--- src/rtl/full_adder_2bit_pkg.sv ---
// Shared types for the 2-bit-result full adder: the packed {c_out, s} result
// word and a helper that assembles it from the individual bits.
package full_adder_2bit_pkg;

  typedef struct packed {
    logic c_out;
    logic s;
  } fa_result_t;

  function automatic fa_result_t fa_pack(input logic s, input logic c_out);
    fa_result_t r;
    r.s     = s;
    r.c_out = c_out;
    return r;
  endfunction

endpackage

--- src/rtl/full_adder_2bit_if.sv ---
// Operand/result bundle for full_adder_2bit; master drives operands and
// in_valid, slave returns sum, carry and out_valid.
interface full_adder_2bit_if;
  import full_adder_2bit_pkg::*;

  logic a;
  logic b;
  logic c_in;
  logic in_valid;
  logic s;
  logic c_out;
  logic out_valid;

  modport master (
    output a, b, c_in, in_valid,
    input  s, c_out, out_valid
  );

  modport slave (
    input  a, b, c_in, in_valid,
    output s, c_out, out_valid
  );

endinterface

--- src/rtl/full_adder_2bit_cell.sv ---
// Pure combinational one-bit full adder: sum is the three-way parity,
// carry is the majority of the three inputs.
module full_adder_cell
  import full_adder_2bit_pkg::*;
(
  input  logic a,
  input  logic b,
  input  logic c_in,
  output logic s,
  output logic c_out
);

  assign s     = a ^ b ^ c_in;
  assign c_out = (a & b) | (a & c_in) | (b & c_in);

endmodule

--- src/rtl/full_adder_2bit.sv ---
// Full adder producing {c_out, s} = a + b + c_in, with an optional single
// output register stage selected by REGISTERED.
module full_adder_2bit
  import full_adder_2bit_pkg::*;
#(
  parameter bit REGISTERED = 1'b1
) (
  input  logic                 clk,
  input  logic                 rst_n,
  full_adder_2bit_if.slave     bus
);

  logic       s_p0;
  logic       c_out_p0;
  fa_result_t sum_p0;

  full_adder_cell u_cell (
    .a     (bus.a),
    .b     (bus.b),
    .c_in  (bus.c_in),
    .s     (s_p0),
    .c_out (c_out_p0)
  );

  assign sum_p0 = fa_pack(s_p0, c_out_p0);

  generate
    if (REGISTERED) begin : g_reg
      fa_result_t sum_p1;
      logic       vld_p1;

      // p0 -> p1: result only captured on valid so X operands cannot leak in
      always_ff @(posedge clk or negedge rst_n) begin
        if (!rst_n) begin
          sum_p1 <= '0;
          vld_p1 <= 1'b0;
        end else begin
          vld_p1 <= bus.in_valid;
          if (bus.in_valid) begin
            sum_p1 <= sum_p0;
          end
        end
      end

      assign bus.s         = sum_p1.s;
      assign bus.c_out     = sum_p1.c_out;
      assign bus.out_valid = vld_p1;
    end else begin : g_comb
      logic unused_clk_rst;
      assign unused_clk_rst = &{1'b0, clk, rst_n};

      assign bus.s         = sum_p0.s;
      assign bus.c_out     = sum_p0.c_out;
      assign bus.out_valid = bus.in_valid;
    end
  endgenerate

endmodule

--- src/flat_wrapper.sv ---
// flat-port wrapper written by rule: the top's interface ports become plain ports
module full_adder_2bit_flat import full_adder_2bit_pkg::*;
#(
  parameter bit REGISTERED = 1'b1
)
  (clk, rst_n, bus_a, bus_b, bus_c_in, bus_in_valid, bus_s, bus_c_out, bus_out_valid);
  full_adder_2bit_if bus_i ();
  input  logic clk;
  input  logic rst_n;
  input wire logic [$bits(bus_i.a)-1:0] bus_a;
  input wire logic [$bits(bus_i.b)-1:0] bus_b;
  input wire logic [$bits(bus_i.c_in)-1:0] bus_c_in;
  input wire logic [$bits(bus_i.in_valid)-1:0] bus_in_valid;
  output wire logic [$bits(bus_i.s)-1:0] bus_s;
  output wire logic [$bits(bus_i.c_out)-1:0] bus_c_out;
  output wire logic [$bits(bus_i.out_valid)-1:0] bus_out_valid;
  assign bus_i.a = bus_a;
  assign bus_i.b = bus_b;
  assign bus_i.c_in = bus_c_in;
  assign bus_i.in_valid = bus_in_valid;
  assign bus_s = bus_i.s;
  assign bus_c_out = bus_i.c_out;
  assign bus_out_valid = bus_i.out_valid;
  full_adder_2bit #(.REGISTERED(REGISTERED)) u_core (.clk(clk), .rst_n(rst_n), .bus(bus_i));
endmodule
--- config.mk ---
export PLATFORM = ihp-sg13g2
export DESIGN_NAME = full_adder_2bit_flat
export DESIGN_NICKNAME = d
export VERILOG_FILES = /design/src/rtl/full_adder_2bit_pkg.sv /design/src/rtl/full_adder_2bit_if.sv /design/src/rtl/full_adder_2bit_cell.sv /design/src/rtl/full_adder_2bit.sv /design/src/flat_wrapper.sv
export SDC_FILE = /design/constraint.sdc
export NUM_CORES = 1
export LEC_CHECK = 0
export BUFFER_PORTS_ARGS = -buffer_cell sg13g2_buf_2
export CAP_MARGIN = 15
export CORE_AREA = 17 17 80 83
export CTS_BUF_LIST = sg13g2_buf_8
export CTS_CLUSTER_SIZE = 4
export DETAILED_ROUTE_END_ITERATION = 8
export DIE_AREA = 0 0 97 100
export PLACE_DENSITY = 0.3
export SLEW_MARGIN = 20
export SYNTH_ARGS = -nofsm -noshare
export SYNTH_HDL_FRONTEND = slang
export SYNTH_SLANG_ARGS = --single-unit
--- constraint.sdc ---
create_clock -name clk -period 1.55 [get_ports clk]
set_input_delay 0.31 -clock clk [delete_from_list [all_inputs] [get_ports clk]]
set_output_delay 0.31 -clock clk [all_outputs]
set_load 0.1 [all_outputs]
==> qor.txt, run 1 <==
result of the run - completed
Synth Instances - 10
post-CTS setup buffer count - 0
TritonCTS Buffers - 3
Tmin final - 0.841 ns
total track usage - 0.0115
Root Buffer - buf_8
Die Wd - 97 um
post-CTS sizing - 0
post-synthesis sequential area ratio - 0.638
crit-path leading delay family - buffers and inverters
crit path kind - register to output pin
Startpoint Class - register
die height - 100 um
fin. max-slew vios - 0
final wirelength - 591 um
Vias/cell - 5.23
initial antenna violation count - 0
final core utilization - 0.100
Worst-Skew Late Latency - 0.12 ns
Ant. Diodes - 0
crit path DAT - 0.53 ns
skew final - 0 ns
FF+latch count, synth - 3
Post-DRT Antenna Nets - 0
Metal4 routed WL - 0 um
TNS Setup - 0 ns
power per cell area - 926 mW/mm^2
DRC Markers - 0
final setup vio count - 0
WL/cell - 26.9 um
top post-synthesis cells by area - dfrbpq_1, xnor2_1, mux2_1
wire length of the first global-routing pass - 950 um
Metal3 WL - 461 um
clock sink total - 3
CP max-delay cell - buf_2
max frequency - 1190 MHz
max-fanout violation count - 0
via count - 115
max incr delay on CP - 0.22 ns
worst-path fanout max - 2
Post-Syn Area - 230 sq um
largest net degree at the start of global routing - 5
TritonCTS clock tree - built
CP Data Required Time - 1.24 ns
Slew headroom - 0.914
Fin. Hold Viols - 0
register area - 147 sq um
site row count - 16
total gr overflow - 0
critical path capture point type - output pin
Synth top area share - 0.638
crit-path cells - buf_2
Comb power frac - 0.154
1st-pass router iterations - 2
sw frac - 0.226
Synthesized Nets - 16
Synth area leader - dfrbpq_1
Worst IR Drop VDD - 2090 uV
Layout Cells excl Fill - 22
Buf/Inv on CP - 1
CTS Hold Bufs - 0
post-synth cell types - 6
Mean Syn Cell Area - 23.0 sq um
port bufs - 8
uppermost layer routed - Metal3
unrepaired setup endpoints after global routing - false
Synth Warn # - 1
leak pwr - 214 nW
tapcell count - 0
clock network power share - 0.513
Core ar. - 0.00377 sq mm
H-tree Lvls - 1
Net Sw Power - 0.0793 mW
DRT Metal2 WL - 130 um
Int Pwr - 0.272 mW
Multi-input gate area - 83.5 sq um
Placed Cells - 18
fillers - 287
Die Area - 0.00970 sq mm
initial drt markers - 12
gpl congestion - 0.509
I/O pin cnt - 9
crit share post-route - 0.543
max-cap viol count - 0
vias in the first global route - 147
actual slew at the worst max-slew pin - 0.216 ns
clock-pin slew on the worst setup and hold paths - 0.02 ns
starting density of the core - 0.0611
area delta synth->final - 64.6%
final total power - 0.351 mW
hold crit path type - register to register
CTS Buffer Depth - 2
sequential power share - 0.333
share of cells above drive strength 1 - 0.500
NumNets Final - 29
==> area by class of cell <==
| cell class | count | area share |
|---|---|---|
| clock buffer | 3 | 0.187 |
| clock inverter | 1 | 0.0144 |
| multi-input combinational | 7 | 0.220 |
| sequential | 3 | 0.388 |
| timing repair buffer | 8 | 0.191 |
==> registers in the layout (all words and copies together), names as in the netlist <==
| signal | cells |
|---|---|
| u_core.bus.c_out | 1 |
| u_core.bus.out_valid | 1 |
| u_core.bus.s | 1 |
==> synthesized netlist by cell type, drive strengths merged <==
cell type  number
o21ai           2
mux2            1
nand2b          1
dfrbpq          3
xnor2           2
a21oi           1
==> stage by stage <==
step	setup slack, ns	area (sq um)	hold slack, ns
floorplan	0.806	230	0.342
global placement	0.729	303	0.295
detailed placement	0.730	303	0.294
CTS	0.709	379	0.301
global route	0.683	379	0.315
finish	0.709	379	0.307
==> power groups by stage <==
stage               registers (mW)  logic (mW)  clock network, mW
floorplan                    0.148     0.00807                  0
global placement             0.118      0.0549                  0
detailed placement           0.118      0.0545                  0
CTS                          0.117      0.0546              0.183
global route                 0.118      0.0568              0.189
finish                       0.117      0.0541              0.180
==> routing by layer <==
layer   vias up  global-route usage
Metal1       60                   -
Metal2       55              0.0123
Metal3        0              0.0304
Metal5        -                   0
Metal4        0                   0
==> cell families (layout without fill, tap and decap cells) <==
family                    after synthesis  count (layout)  share of synthesized area
xor gates and xnor gates                2               2                      0.126
AOI/OAI and AO/OA                       3               3                      0.118
muxes                                   1               1                     0.0787
DFF                                     3               3                      0.638
and+or+nand+nor                         1               1                     0.0394
buffers and inverters                   0              12                          0
==> final timing paths <==
path / start / endpoint / slack (ns) / depth (start not counted)
worst max register to register: u_core.bus.c_out$_DFFE_PN0P_ / u_core.bus.c_out$_DFFE_PN0P_ / 1.13 / 2
worst min-delay path: u_core.bus.c_out$_DFFE_PN0P_ / u_core.bus.c_out$_DFFE_PN0P_ / 0.31 / 2
worst max-delay path: u_core.bus.c_out$_DFFE_PN0P_ / bus_c_out / 0.71 / 1
min in group asynchronous: rst_n / u_core.bus.c_out$_DFFE_PN0P_ / 0.38 / 1
max in group asynchronous: rst_n / u_core.bus.out_valid$_DFF_PN0_ / 1.15 / 1
worst min register to register: u_core.bus.c_out$_DFFE_PN0P_ / u_core.bus.c_out$_DFFE_PN0P_ / 0.31 / 2
==> cell usage in the layout (no fill, tap or decap), drive strengths merged <==
cell,synthesis,layout
buf,0,11
mux2,1,1
inv,0,1
nand2b,1,1
o21ai,2,2
dfrbpq,3,3
xnor2,2,2
a21oi,1,1
Power figures use the tool's default switching activity.
==> inputs of run 2 (changes only) <==
==> constraint.sdc (replaced) <==
create_clock -name clk -period 0.8 [get_ports clk]
set_input_delay 0.16 -clock clk [delete_from_list [all_inputs] [get_ports clk]]
set_output_delay 0.16 -clock clk [all_outputs]
set_load 0.1 [all_outputs]
==> qor.txt, run 2 (synthesis results as in run 1) <==
result of the run - completed
CTS Buffer Depth - 2 (unchanged)
starting density of the core - 0.0611 (unchanged)
max-cap viol count - 0 (unchanged)
Int Pwr - 0.526 mW (+94%)
total track usage - 0.0110 (-0.000446)
power per cell area - 1790 mW/mm^2 (+93%)
max incr delay on CP - 0.22 ns (about the same)
max-fanout violation count - 0 (unchanged)
Vias/cell - 5.14 (-1.7%)
Ant. Diodes - 0 (unchanged)
Worst Slack Setup Final - 0.122 ns (-0.586 ns)
clock-pin slew on the worst setup and hold paths - 0.02 ns (about the same)
site row count - 16 (unchanged)
Root Buffer - buf_8
TritonCTS Buffers - 3 (unchanged)
1st-pass router iterations - 3 (+1)
via count - 113 (-1.7%)
clock network power share - 0.511 (-0.002)
final wirelength - 593 um (+0.34%)
crit path kind - register to output pin
I/O pin cnt - 9 (unchanged)
Final Cell Area - 379 sq um (unchanged)
Placed Area - 303 sq um (unchanged)
die height - 100 um (unchanged)
final total power - 0.678 mW (+93%)
hold crit path type - primary input to register
area delta synth->final - 64.6% (unchanged)
gpl congestion - 0.498 (-2.2%)
skew final - 0 ns (unchanged)
Hold WS - 0.161 ns (-0.147 ns)
Worst-Skew Late Latency - 0.12 ns (about the same)
most frequent cells in the layout - buf_2, buf_8, dfrbpq_1
worst-path fanout max - 2 (unchanged)
final core utilization - 0.100 (unchanged)
Net Sw Power - 0.152 mW (+91%)
Core ar. - 0.00377 sq mm (unchanged)
wire length of the first global-routing pass - 907 um (-4.5%)
largest net degree at the start of global routing - 5 (unchanged)
max frequency - 1480 MHz
vias in the first global route - 134 (-8.8%)
CTS Hold Bufs - 0 (unchanged)
WL/cell - 27.0 um (+0.34%)
H-tree Lvls - 1 (unchanged)
leak pwr - 214 nW (-0.19%)
crit-path cells - buf_2
crit-path leading delay family - buffers and inverters
crit share post-route - 0.847
CP Data Required Time - 0.64 ns (-0.60 ns)
DRC Markers - 0 (unchanged)
Die Wd - 97 um (unchanged)
Layout Cells excl Fill - 22 (unchanged)
sequential power share - 0.334 (about the same)
Slew headroom - 0.913 (about the same)
NumNets Final - 29 (unchanged)
Comb power frac - 0.155 (about the same)
Buf/Inv on CP - 1 (unchanged)
Placed Cells - 18 (unchanged)
Fin. Hold Viols - 0 (unchanged)
sw frac - 0.224 (-0.00199)
port bufs - 8 (unchanged)
Startpoint Class - register
post-CTS setup buffer count - 0 (unchanged)
fin. max-slew vios - 0 (unchanged)
Worst IR Drop VDD - 1700 uV (-18%)
total gr overflow - 0 (unchanged)
unrepaired setup endpoints after global routing - false
initial drt markers - 4 (-8)
CP max-delay cell - buf_2
post-CTS sizing - 0 (unchanged)
dpl ws - 0.131 ns (-0.599 ns)
tapcell count - 0 (unchanged)
Tmin final - 0.678 ns
Post-DRT Antenna Nets - 0 (unchanged)
clock sink total - 3 (unchanged)
Die Area - 0.00970 sq mm (unchanged)
share of cells above drive strength 1 - 0.500 (unchanged)
commonest non-fill, non-tap cell in the layout - buf_2
TNS Setup - 0 ns (unchanged)
critical path capture point type - output pin
actual slew at the worst max-slew pin - 0.218 ns (+0.00199 ns)
final setup vio count - 0 (unchanged)
crit path DAT - 0.52 ns (about the same)
TritonCTS clock tree - built
initial antenna violation count - 0 (unchanged)
==> run 2: worst paths after layout <==
path / from / endpoint / slack [ns] / depth (start not counted)
max: u_core.bus.s$_DFFE_PN0P_ / bus_s / 0.12 / 1
min: bus_in_valid / u_core.bus.out_valid$_DFF_PN0_ / 0.16 / 1
max reg2reg: u_core.bus.s$_DFFE_PN0P_ / u_core.bus.s$_DFFE_PN0P_ / 0.40 / 1
min reg2reg: u_core.bus.c_out$_DFFE_PN0P_ / u_core.bus.c_out$_DFFE_PN0P_ / 0.29 / 2
max in group asynchronous: rst_n / u_core.bus.c_out$_DFFE_PN0P_ / 0.55 / 1
min in group asynchronous: rst_n / u_core.bus.s$_DFFE_PN0P_ / 0.23 / 1
==> run 2: area by class of cell <==
class                           count  area (sq um)
Sequential cell                     3           147
Fill cell                         292          3390
Multi-Input combinational cell      7          83.5
Timing Repair Buffer                8          72.6
Clock buffer                        3          70.8
Clock inverter                      1          5.44
==> run 2: per-layer routing <==
metal	vias up	global-route usage	wire length (um)	share of wire
Metal5	-	0	0	0
Metal3	0	0.0232	408	0.69
Metal2	51	0.0202	185	0.31
Metal1	62	-	-	-
Metal4	0	0	0	0
==> run 2: power groups by stage <==
stage	clock, mW	sequential, mW	combinational [mW]
detailed placement	0	0.228	0.105
global placement	0	0.228	0.106
finish	0.347	0.227	0.105
CTS	0.352	0.227	0.106
global route	0.367	0.230	0.111
floorplan	0	0.288	0.0156
